## config.mk

```make
export PLATFORM = asap7
export DESIGN_NAME = fifo_wr_arbiter
export DESIGN_NICKNAME = d
export VERILOG_FILES = /design/src/rtl/fifo_wr_arbiter_pkg.sv /design/src/rtl/fifo_wr_arbiter_picker.sv /design/src/rtl/fifo_wr_arbiter.sv
export SDC_FILE = /design/constraint.sdc
export NUM_CORES = 1
export LEC_CHECK = 0
export ABC_AREA = 1
export BUFFER_PORTS_ARGS = -buffer_cell BUFx2_ASAP7_75t_R
export CAP_MARGIN = 20
export CORE_MARGIN = 2
export CORE_UTILIZATION = 27
export CORNER = TC
export CTS_BUF_LIST = BUFx4_ASAP7_75t_R BUFx8_ASAP7_75t_R
export DETAILED_ROUTE_END_ITERATION = 16
export GPL_TIMING_DRIVEN = 0
export SLEW_MARGIN = 5
export SYNTH_ARGS = -nofsm -noshare
export SYNTH_HDL_FRONTEND = slang
export SYNTH_SLANG_ARGS = --single-unit
```

## constraint.sdc

```tcl
# times in ps, capacitances in fF
create_clock -name clk -period 485 [get_ports clk]
set_clock_uncertainty 10 [all_clocks]
set_input_delay 48.5 -clock clk [delete_from_list [all_inputs] [get_ports clk]]
set_output_delay 48.5 -clock clk [all_outputs]
set_load 1 [all_outputs]
```

## src/rtl/fifo_wr_arbiter_pkg.sv

```systemverilog
// Shared types and the round-robin pick helper for the FIFO write-port arbiter.
package fifo_wr_arbiter_pkg;

    localparam int NUM_REQ_DEF = 4;
    localparam int ID_W        = $clog2(NUM_REQ_DEF);
    localparam int MAX_REQ     = 8;
    localparam int MAX_ID_W    = $clog2(MAX_REQ);

    typedef enum logic {
        IDLE  = 1'b0,
        BURST = 1'b1
    } arb_state_e;

    typedef struct packed {
        logic                vld;
        logic [MAX_ID_W-1:0] idx;
    } pick_t;

    // Rotate so ptr sits at bit 0, find the first set bit, then rotate the index back.
    function automatic pick_t rr_pick(input logic [MAX_REQ-1:0]  req,
                                      input logic [MAX_ID_W-1:0] ptr,
                                      input int                  n);
        logic [MAX_REQ-1:0] rot;
        pick_t              res;
        int                 off;
        rot = '0;
        res = '0;
        off = 0;
        for (int i = 0; i < MAX_REQ; i++) begin
            if (i < n) begin
                rot[i] = req[MAX_ID_W'((int'(ptr) + i) % n)];
            end
        end
        for (int i = 0; i < MAX_REQ; i++) begin
            if (!res.vld && rot[i]) begin
                res.vld = 1'b1;
                off     = i;
            end
        end
        res.idx = MAX_ID_W'((int'(ptr) + off) % n);
        return res;
    endfunction

endpackage

```

## src/rtl/fifo_wr_arbiter_picker.sv

```systemverilog
// Combinational round-robin winner select: rotate, find-first-set, unrotate.
// Zero latency; no flow control of its own.
module rr_priority_picker
    import fifo_wr_arbiter_pkg::*;
#(
    parameter  int NUM_REQ = 4,
    localparam int IDX_W   = $clog2(NUM_REQ)
) (
    input  logic [NUM_REQ-1:0] req,
    input  logic [IDX_W-1:0]   ptr,
    output logic               valid,
    output logic [IDX_W-1:0]   idx
);

    pick_t pick;

    always_comb begin
        pick  = rr_pick(MAX_REQ'(req), MAX_ID_W'(ptr), NUM_REQ);
        valid = pick.vld;
        idx   = IDX_W'(pick.idx);
    end

endmodule

```

## src/rtl/fifo_wr_arbiter.sv

```systemverilog
// Round-robin burst arbiter for a FIFO write port; one-cycle registered write path.
// gnt is withheld whenever the FIFO cannot take a beat, including the in-flight write.
// Optional per-requester beat and stall counters under FIFO_ARB_STATS_EN.
module fifo_wr_arbiter
    import fifo_wr_arbiter_pkg::*;
#(
    parameter  int NUM_REQ    = 4,
    parameter  int DATA_WIDTH = 16,
    parameter  int MAX_BURST  = 4,
    localparam int OWN_W      = $clog2(NUM_REQ)
) (
    input  logic                          clk,
    input  logic                          rst,
    input  logic [NUM_REQ-1:0]            req,
    input  logic [NUM_REQ*DATA_WIDTH-1:0] req_data,
    output logic [NUM_REQ-1:0]            gnt,
    input  logic                          fifo_full,
    input  logic                          fifo_almostfull,
    output logic                          fifo_wr_en,
    output logic [DATA_WIDTH-1:0]         fifo_data_in,
    output logic [OWN_W-1:0]              owner_id,
    output logic                          busy
`ifdef FIFO_ARB_STATS_EN
    ,
    output logic [NUM_REQ*16-1:0]         beat_count,
    output logic [15:0]                   stall_cycles
`endif
);

    localparam int CNT_W = $clog2(MAX_BURST + 1);

    arb_state_e            state, state_n;
    logic [OWN_W-1:0]      rr_ptr, rr_ptr_n;
    logic [OWN_W-1:0]      owner_n;
    logic [OWN_W-1:0]      win_id;
    logic [OWN_W-1:0]      acc_id;
    logic [CNT_W-1:0]      beat_cnt, beat_n;
    logic                  win_vld;
    logic                  can_accept;
    logic                  acc;
    logic [DATA_WIDTH-1:0] acc_data;

    function automatic logic [OWN_W-1:0] next_ptr(input logic [OWN_W-1:0] id);
        return (id == OWN_W'(NUM_REQ - 1)) ? '0 : id + 1'b1;
    endfunction

    rr_priority_picker #(.NUM_REQ(NUM_REQ)) u_picker (
        .req   (req),
        .ptr   (rr_ptr),
        .valid (win_vld),
        .idx   (win_id)
    );

    // A write already registered toward an almost-full FIFO consumes the last slot.
    assign can_accept = !fifo_full && !(fifo_wr_en && fifo_almostfull);
    assign busy       = (state == BURST);

    always_comb begin
        state_n  = state;
        rr_ptr_n = rr_ptr;
        beat_n   = beat_cnt;
        owner_n  = owner_id;
        gnt      = '0;
        acc      = 1'b0;
        acc_id   = owner_id;
        if (!rst) begin
            case (state)
                IDLE: begin
                    if (win_vld) begin
                        owner_n = win_id;
                        if (can_accept) begin
                            gnt[win_id] = 1'b1;
                            acc         = 1'b1;
                            acc_id      = win_id;
                            if (MAX_BURST == 1) begin
                                rr_ptr_n = next_ptr(win_id);
                            end else begin
                                beat_n  = CNT_W'(1);
                                state_n = BURST;
                            end
                        end else begin
                            beat_n  = '0;
                            state_n = BURST;
                        end
                    end
                end
                BURST: begin
                    if (!req[owner_id]) begin
                        state_n  = IDLE;
                        rr_ptr_n = next_ptr(owner_id);
                        beat_n   = '0;
                    end else if (can_accept) begin
                        gnt[owner_id] = 1'b1;
                        acc           = 1'b1;
                        if (beat_cnt + 1'b1 == CNT_W'(MAX_BURST)) begin
                            state_n  = IDLE;
                            rr_ptr_n = next_ptr(owner_id);
                            beat_n   = '0;
                        end else begin
                            beat_n = beat_cnt + 1'b1;
                        end
                    end
                end
                default: state_n = IDLE;
            endcase
        end
    end

    always_comb begin
        acc_data = '0;
        for (int i = 0; i < NUM_REQ; i++) begin
            if (acc_id == OWN_W'(i)) begin
                acc_data = req_data[i*DATA_WIDTH +: DATA_WIDTH];
            end
        end
    end

    always_ff @(posedge clk) begin
        if (rst) begin
            state        <= IDLE;
            rr_ptr       <= '0;
            beat_cnt     <= '0;
            owner_id     <= '0;
            fifo_wr_en   <= 1'b0;
            fifo_data_in <= '0;
        end else begin
            state      <= state_n;
            rr_ptr     <= rr_ptr_n;
            beat_cnt   <= beat_n;
            owner_id   <= owner_n;
            fifo_wr_en <= acc;
            if (acc) begin
                fifo_data_in <= acc_data;
            end
        end
    end

`ifdef FIFO_ARB_STATS_EN
    always_ff @(posedge clk) begin
        if (rst) begin
            beat_count   <= '0;
            stall_cycles <= '0;
        end else begin
            for (int i = 0; i < NUM_REQ; i++) begin
                if (acc && acc_id == OWN_W'(i) && beat_count[i*16 +: 16] != 16'hFFFF) begin
                    beat_count[i*16 +: 16] <= beat_count[i*16 +: 16] + 16'd1;
                end
            end
            if (|req && !can_accept && stall_cycles != 16'hFFFF) begin
                stall_cycles <= stall_cycles + 16'd1;
            end
        end
    end
`endif

endmodule

```

==> results of run 1 <==
## what timing repair did
item | in CTS | in global routing
endpoints found under the setup margin | 0 | 9
resized for setup | 0 | 2
setup buffers | 0 | 3
## registers in the layout, indices dropped and copies added (netlist names)
register	cells
fifo_data_in	16
beat_cnt	3
busy	1
rr_ptr	2
owner_id	2
fifo_wr_en	1
## power by group through the flow
stage | Combinational [mW] | Sequential, mW | Clock, mW
after floorplan | 0.305 | 0.103 | 0
after global placement | 0.362 | 0.104 | 0
after detailed placement | 0.365 | 0.104 | 0
after CTS | 0.366 | 0.101 | 0.0336
after global routing | 0.394 | 0.102 | 0.0352
final | 0.373 | 0.101 | 0.0331
## metrics by stage
stage	cells	utilization, %	power (mW)	instance area [um^2]
6_report	518	35.4	0.508	46.0
5_1_grt	518	35.4	0.532	46.0
4_1_cts	515	35.1	0.501	45.5
3_5_place_dp	511	34.7	0.469	45.1
3_3_place_gp	511	34.7	0.466	45.1
2_1_floorplan	333	-	0.408	35.8
## metal layers
metal	share of wire, %	vias up	wire length [um]	track usage [%]
M7	0	-	0	0
M6	0	0	0	0
M5	6.4	0	63	1.82
M4	13	64	124	3.37
M3	46	161	456	9.59
M2	35	1558	343	9.14
M1	-	1284	-	-
## critical path: stages, from the launching register on
cell      delay, ps
DFFHQNx1         70
BUFx6f           31
NAND2x1          15
INVx1            17
OAI21x1          15
NAND2x1          29
NOR2x2           29
NAND3x1          25
NAND2x1          24
XOR2x2           38
AO32x1           34
BUFx2            22
## path summary, 6_finish.rpt
kind | cells after the start | slack (ps) | endpoint
max | 11 | 16 | gnt[0]
min | 3 | 5 | fifo_data_in[14]
max reg2reg | 15 | 19 | fifo_data_in[10]
min reg2reg | 1 | 44 | beat_cnt[2]
## layout by cell type, fill, tap and decap left out, types with 2 or more instances in the layout
cell / instances
AOI21x1: 35
NAND3x1: 2
AOI211x1: 5
OA211x2: 3
OR3x1: 10
BUFx6f: 4
AOI22x1: 4
INVx2: 5
NOR2x1: 39
AO32x1: 4
AND3x1: 8
AO21x1: 22
OA21x2: 3
OAI21x1: 39
NOR3x1: 3
DFFHQNx1: 25
INVx1: 59
BUFx4: 4
BUFx2: 102
NOR2x2: 4
NAND2x1: 32
XOR2x2: 3
AND2x2: 11
## logic make-up after synthesis
family          Yosys count  share of synthesized area, %
compound gates          117                          37.6
xor+xnor                  4                          1.83
buf+inv                  77                          11.6
flops                    25                          20.4
simple gates            110                          28.6
## layout make-up
type                    count  share of cell area [%]
plain buffers              11                    2.47
clock buffers               4                   0.888
inverters                  66                    6.60
multi-input cells         231                    53.1
flip-flops and latches     25                    15.9
well taps                  84                    5.33
repair buffers             97                    15.7
==> impl_metrics.tcl, run 1 <==
set metrics [dict create \
    drt_iter0_markers 42 \
    synthCells 333 \
    clock_latency_ps 54 \
    h-tree-depth 1 \
    endpoint_kind "output pin" \
    pin_count 96 \
    final_nets 507 \
    slew_viol_final 0 \
    worstHoldPathType "primary input to flip-flop" \
    netlist_area_um2 35.8 \
    synth_cell_types 28 \
    postSynthAreaPerCell_um2 0.107 \
    drt-total-wl_um 987 \
    synthArstFlopShare_pct 0 \
    start_util_pct 27.6 \
    tightestPinTransition_ps 116 \
    clk_path_buf_depth 2 \
    synth_seq_cells 25 \
    cts_buffers 3 \
    cp.required_ps 427 \
    arrival_ps 410 \
    portBuffers 94 \
    diodes 0 \
    yosys.area.top_type_share_pct 20.4 \
    track_usage_pct 4.89 \
    synthTopCellsByCount "INVx1 (59), NOR2x1 (40), OAI21x1 (39), AOI21x1 (35), NAND2x1 (32)" \
    multiInputGateArea_um2 24.4 \
    whs_ps 4.93 \
    p_int_uw 247 \
    die_h_um 15.5 \
    seqPwrFrac_pct 19.9 \
    drc 0 \
    drive_gt1_share_pct 33.2 \
    area_growth_pct 28.4 \
    clkPwrFrac_pct 6.5 \
    irDropWorstVdd_uv 2260 \
    fill_cells 675 \
    cts_sinks 25 \
    crit_path_max_fanout 10 \
    startpoint "rr_ptr[0]" \
    synth_largest_area_cell "DFFHQNx1" \
    yosys_warnings 1 \
    status "complete, no violations" \
    finalCriticalPeriod_ps 469 \
    clk_pin_slew_ps 27 \
    synth_area_leaders "DFFHQNx1 (20%), OAI21x1 (13%), AOI21x1 (11%)" \
    setup_viol 0 \
    final_antenna_net_count 0 \
    cap_violations 0 \
    tns_ps 0 \
    start_kind "flip-flop" \
    min_from "req_data[30]" \
    dr.pass1.iters 2 \
    power.switching_uw 261 \
    cts_hold_buf 0 \
    coreArea_um2 130 \
    fmax_mhz 2130 \
    grt_pass1_wl_mm 1.53 \
    gp_congestion 0.552 \
    die-area_um2 241 \
    synth_nets 405 \
    netSwitchingFraction_pct 51.4 \
    period_share_pct 96.6 \
    rsz0062_at_grt "no" \
    grt_pass1_vias 2992 \
    dp_slack_ps 13.1 \
    hold_viol 0 \
    pwr-share-comb_pct 73.5 \
    crit-reg2reg-launch "rr_ptr[0]" \
    p_leak_nw 37.0 \
    tritoncts "built" \
    grt-ovfl-total 0 \
    crit_type "flip-flop to output pin" \
    row_count 42 \
    grt_max_degree 14 \
    viasPerCell 5.92 \
    p_per_area_mw_per_mm2 11000 \
    maxSlewHeadroom_pct 63.7 \
    ys.flop_type "DFFHQNx1" \
    yosysSeqAreaShare_pct 20.4 \
    num_vias 3067 \
    root_buffer "BUFx4" \
    synth_most_common_cell "INVx1" \
    fin_ws_ps 16.4 \
    wl_per_cell_um 1.91 \
    fp.dieW_um 15.5 \
    hpwl_um 874 \
    seqCellArea_um2 7.29 \
]
(Power assumes the default switching activity.)
==> run 2, diff against run 1 <==
CORE_UTILIZATION = 30   (was 27)
==> run 2 against run 1 <==
Compared with the run above:
- die area fell by 7.5%
- clock power rose by 2%
- power rose by 1.0%
- register-to-register slack improved by 3 ps
- sequential share of layout area fell by 0.055 points
- critical path depth did not move
- final area rose by 0.35%
- combinational power rose by 1%
- non-clock buffer count rose by 3
- critical path type unchanged
==> impl_metrics.tcl, run 2 (synthesized netlist as in run 1, its figures left out) <==
set metrics [dict create \
    portBuffers 94 \
    power.switching_uw 264 \
    netSwitchingFraction_pct 51.4 \
    fill_cells 632 \
    start_kind "flip-flop" \
    drive_gt1_share_pct 33.6 \
    worstHoldPathType "primary input to flip-flop" \
    whs_ps 3.31 \
    tritoncts "built" \
    cts_buffers 3 \
    cts_hold_buf 0 \
    cap_violations 0 \
    drt-total-wl_um 982 \
    finalCriticalPeriod_ps 469 \
    hold_viol 0 \
    drt_iter0_markers 33 \
    irDropWorstVdd_uv 3820 \
    drc 0 \
    rsz0062_at_grt "no" \
    status "complete, no violations" \
    fp.dieW_um 14.9 \
    seqCellArea_um2 7.29 \
    multiInputGateArea_um2 24.5 \
    cp.required_ps 427 \
    largest_reg_flops 16 \
    slew_viol_final 0 \
    area_growth_pct 28.8 \
    use_m2_pct 10.1 \
    start_util_pct 31.3 \
    clk_path_buf_depth 2 \
    layout_commonest_cell "BUFx2" \
    grt_pass1_wl_mm 1.51 \
    maxSlewHeadroom_pct 63.7 \
    row_count 39 \
    die-area_um2 223 \
    clk_pin_slew_ps 27 \
    final_antenna_net_count 0 \
    regMostFlops "fifo_data_in" \
    p_int_uw 249 \
    die_h_um 14.9 \
    dr.pass1.iters 3 \
    track_usage_pct 5.14 \
    gp_congestion 0.563 \
    fmax_mhz 2130 \
    wl_per_cell_um 1.90 \
    grt_pass1_vias 2954 \
    most-common-layout-cells "BUFx2 (101), INVx1 (59), OAI21x1 (40)" \
    cp_slowest_cell "DFFHQNx1" \
    p_leak_nw 37.5 \
    clkPwrFrac_pct 6.6 \
    arrival_ps 410 \
    diodes 0 \
    seqPwrFrac_pct 19.8 \
    root_buffer "BUFx4" \
    clock_latency_ps 54 \
    period_share_pct 96.7 \
    setup_viol 0 \
    grt-ovfl-total 0 \
    viasPerCell 5.93 \
    num_vias 3058 \
    grt_max_degree 14 \
    cp_common_cell "NAND2x1" \
    path_cells "BUFx6f > NAND2x1 > INVx1 > OAI21x1 > NAND2x1 > NOR2x2 > NAND3x1 > NAND2x1 > XOR2x2 > AO32x1 > BUFx2" \
    pin_count 96 \
    crit_type "flip-flop to output pin" \
    largestRegisters "fifo_data_in: 16 flops, beat_cnt: 3 flops" \
    crit_path_max_fanout 10 \
    p_per_area_mw_per_mm2 11100 \
    tightestPinTransition_ps 116 \
    h-tree-depth 1 \
    pwr-share-comb_pct 73.7 \
    tns_ps 0 \
    hpwl_um 843 \
    grtUsagem3_pct 9.11 \
    endpoint_kind "output pin" \
    slowest_delay_ps 72 \
    final_nets 511 \
    use_m4_pct 4.97 \
    cts_sinks 25 \
    coreArea_um2 114 \
    busiest_layer "M2" \
]
run 2: critical path: cells and delay by family (launching register included):
kind / cells / cell delay [ps]
DFF: 1 / 72
and+or+nand+nor: 5 / 122
buffers and inverters: 3 / 71
AOI/OAI and AO/OA: 2 / 49
xor gates and xnor gates: 1 / 38
run 2: through the flow:
stage	instances	util, %	cell area, um^2	setup WS, ps	total power, mW
finish	516	40.3	46.1	16.1	0.513
global route	516	40.3	46.1	0.442	0.537
CTS	509	39.7	45.3	8.76	0.501
detailed placement	505	39.3	44.9	8.98	0.468
global placement	505	39.3	44.9	14.9	0.466
floorplan	333	-	35.8	47.9	0.408
run 2: power by group through the flow:
stage / combinational (mW) / sequential [mW] / clock, mW
final: 0.378 / 0.101 / 0.0336
after global routing: 0.399 / 0.102 / 0.0355
after CTS: 0.365 / 0.101 / 0.0341
after detailed placement: 0.364 / 0.104 / 0
after global placement: 0.362 / 0.104 / 0
after floorplan: 0.305 / 0.103 / 0
run 2: what timing repair did:
action / 4_1_cts / 5_1_grt
setup buffers: 0 / 6
resized for setup: 0 / 3
setup endpoints to repair: 0 / 19
run 2: area by class of cell:
type | count | area share (%)
Buffer | 11 | 2.50
Clock buffer | 4 | 0.885
Inverter | 66 | 6.58
Multi-Input combinational cell | 232 | 53.2
Sequential cell | 25 | 15.8
Tap cell | 78 | 4.93
Timing Repair Buffer | 100 | 16.1
run 2: path summary, 6_finish.rpt:
path	from	end	slack, ps	depth (start not counted)
max	rr_ptr[0]	gnt[0]	16	11
min	req_data[11]	fifo_data_in[11]	3	3
max reg2reg	rr_ptr[0]	fifo_data_in[0]	22	16
min reg2reg	beat_cnt[2]	beat_cnt[2]	45	1
run 2: routing by layer:
metal	share of wire [%]	wire length, um	vias to the layer above
M7	0	0	-
M6	0	0	0
M5	3.8	37	0
M4	17	166	39
M3	42	416	183
M2	37	362	1542
M1	-	-	1294
==> run 3, diff against run 2 <==
CORE_ASPECT_RATIO = 0.9   (was not set)
CTS_BUF_LIST = BUFx16f_ASAP7_75t_R   (was BUFx4_ASAP7_75t_R BUFx8_ASAP7_75t_R)
==> run 3 against run 2 <==
Compared with the run above:
- sequential cell count did not move
- first-iteration DRC count grew 61%
- clock power is 98% higher
- maximum frequency rose by 2.3%
- die area about the same
- final area rose by 0.60%
==> impl_metrics.tcl, run 3 (synthesized netlist as in run 1, its figures left out) <==
set metrics [dict create \
    status "complete, no violations" \
    p_int_uw 280 \
    area_growth_pct 29.6 \
    hpwl_um 844 \
    p_per_area_mw_per_mm2 11700 \
    rrSetupSlack_ps 28 \
    start_util_pct 31.3 \
    start_kind "flip-flop" \
    num_vias 3140 \
    slew_viol_final 0 \
    root_buffer "BUFx16f" \
    cp.required_ps 427 \
    regMostFlops "fifo_data_in" \
    min_from "req_data[11]" \
    cts_hold_buf 0 \
    crit_path_max_fanout 10 \
    power.switching_uw 265 \
    netSwitchingFraction_pct 48.6 \
    grt_pass1_wl_mm 1.55 \
    die_h_um 14.4 \
    irDropWorstVdd_uv 2180 \
    endpoint_kind "output pin" \
    track_usage_pct 5.29 \
    fin_ws_ps 26.6 \
    row_count 37 \
    grt-ovfl-total 0 \
    worstHoldPathType "primary input to flip-flop" \
    maxSlewHeadroom_pct 62.4 \
    dp_slack_ps 9.99 \
    gp_congestion 0.579 \
    die-area_um2 223 \
    cts_setup_buffers 0 \
    clk_path_buf_depth 2 \
    setup_viol 0 \
    endpoint "gnt[0]" \
    fp.dieW_um 15.5 \
    cap_violations 0 \
    reg2reg_depth 15 \
    grt_pass1_vias 3122 \
    final_antenna_net_count 0 \
    tightestPinTransition_ps 120 \
    drt_iter0_markers 53 \
    period_share_pct 94.5 \
    arrival_ps 400 \
    pwr-share-comb_pct 69.0 \
    drive_gt1_share_pct 33.2 \
    drt-total-wl_um 979 \
    most-common-layout-cells "BUFx2 (102), INVx1 (60), NOR2x1 (40)" \
    cts_sinks 25 \
    seqPwrFrac_pct 18.8 \
    cts_buffers 3 \
    cts_resized 0 \
    diodes 0 \
    drc 0 \
    grt_max_degree 14 \
    finalCriticalPeriod_ps 458 \
    hold_viol 0 \
    whs_ps 25.5 \
    final_nets 510 \
    wl_per_cell_um 1.92 \
    crit-reg2reg-launch "rr_ptr[0]" \
    clock_latency_ps 37 \
    clk_pin_slew_ps 12 \
    p_total_uw 544 \
    r2r-end "fifo_data_in[10]" \
    h-tree-depth 1 \
    tns_ps 0 \
    dr.pass1.iters 4 \
    largest_reg_flops 16 \
    layout_commonest_cell "BUFx2" \
    crit_type "flip-flop to output pin" \
    portBuffers 94 \
    largestRegisters "fifo_data_in: 16 flops, beat_cnt: 3 flops" \
    startpoint "rr_ptr[0]" \
    viasPerCell 6.14 \
    clkPwrFrac_pct 12.2 \
    rsz0062_at_grt "no" \
    fmax_mhz 2180 \
    p_leak_nw 38.2 \
    coreArea_um2 114 \
    pin_count 96 \
    tritoncts "built" \
    hold_depth 3 \
]
## run 3: how the worst min path moves through the flow
| stage | end | slack, ps |
|---|---|---|
| floorplan | beat_cnt[2] | 42 |
| global placement | beat_cnt[2] | 45 |
| detailed placement | beat_cnt[2] | 45 |
| CTS | fifo_data_in[11] | 25 |
| global route | fifo_data_in[6] | 26 |
| finish | fifo_data_in[11] | 25 |
## run 3: routing by layer
layer	global-route usage [%]	routed length, um	part of all wire, %	vias to the layer above
M4	1.59	70	7.2	72
M3	9.84	425	43	160
M6	0	0	0	0
M2	10.9	378	39	1617
M1	-	-	-	1291
M7	0	0	0	-
M5	3.64	105	11	0
## run 3: layout make-up
| class | count | area (um^2) |
|---|---|---|
| plain buffers | 11 | 1.14 |
| clock buffers | 3 | 0.962 |
| clock inverters | 1 | 0.0437 |
| fillers | 614 | 68.0 |
| inverters | 66 | 3.02 |
| multi-input cells | 231 | 24.3 |
| flip-flops and latches | 25 | 7.29 |
| well taps | 74 | 2.16 |
| repair buffers | 100 | 7.44 |
## run 3: power groups by stage
stage               clock network [mW]  logic, mW  registers [mW]
floorplan                            0      0.305           0.103
global placement                     0      0.361           0.104
detailed placement                   0      0.364           0.104
CTS                             0.0672      0.365           0.102
global route                    0.0686      0.398           0.103
finish                          0.0666      0.375           0.102
## run 3: critical path, cell delays in order (launching register included)
cell and delay [ps]:
DFFHQNx1 64, BUFx6f 32, XNOR2x1 36, OAI21x1 20, INVx2 11, OAI21x1 29, BUFx3 28, NAND3x1 14
NAND2x1 29, XOR2x2 38, AO32x1 35, BUFx2 22
## run 3: per-stage QoR
step / area (um^2) / util [%] / std cells
2_1_floorplan: 35.8 / - / 333
6_report: 46.4 / 40.6 / 511
3_5_place_dp: 44.8 / 39.2 / 501
3_3_place_gp: 44.8 / 39.2 / 501
4_1_cts: 45.8 / 40.1 / 505
5_1_grt: 46.4 / 40.6 / 511
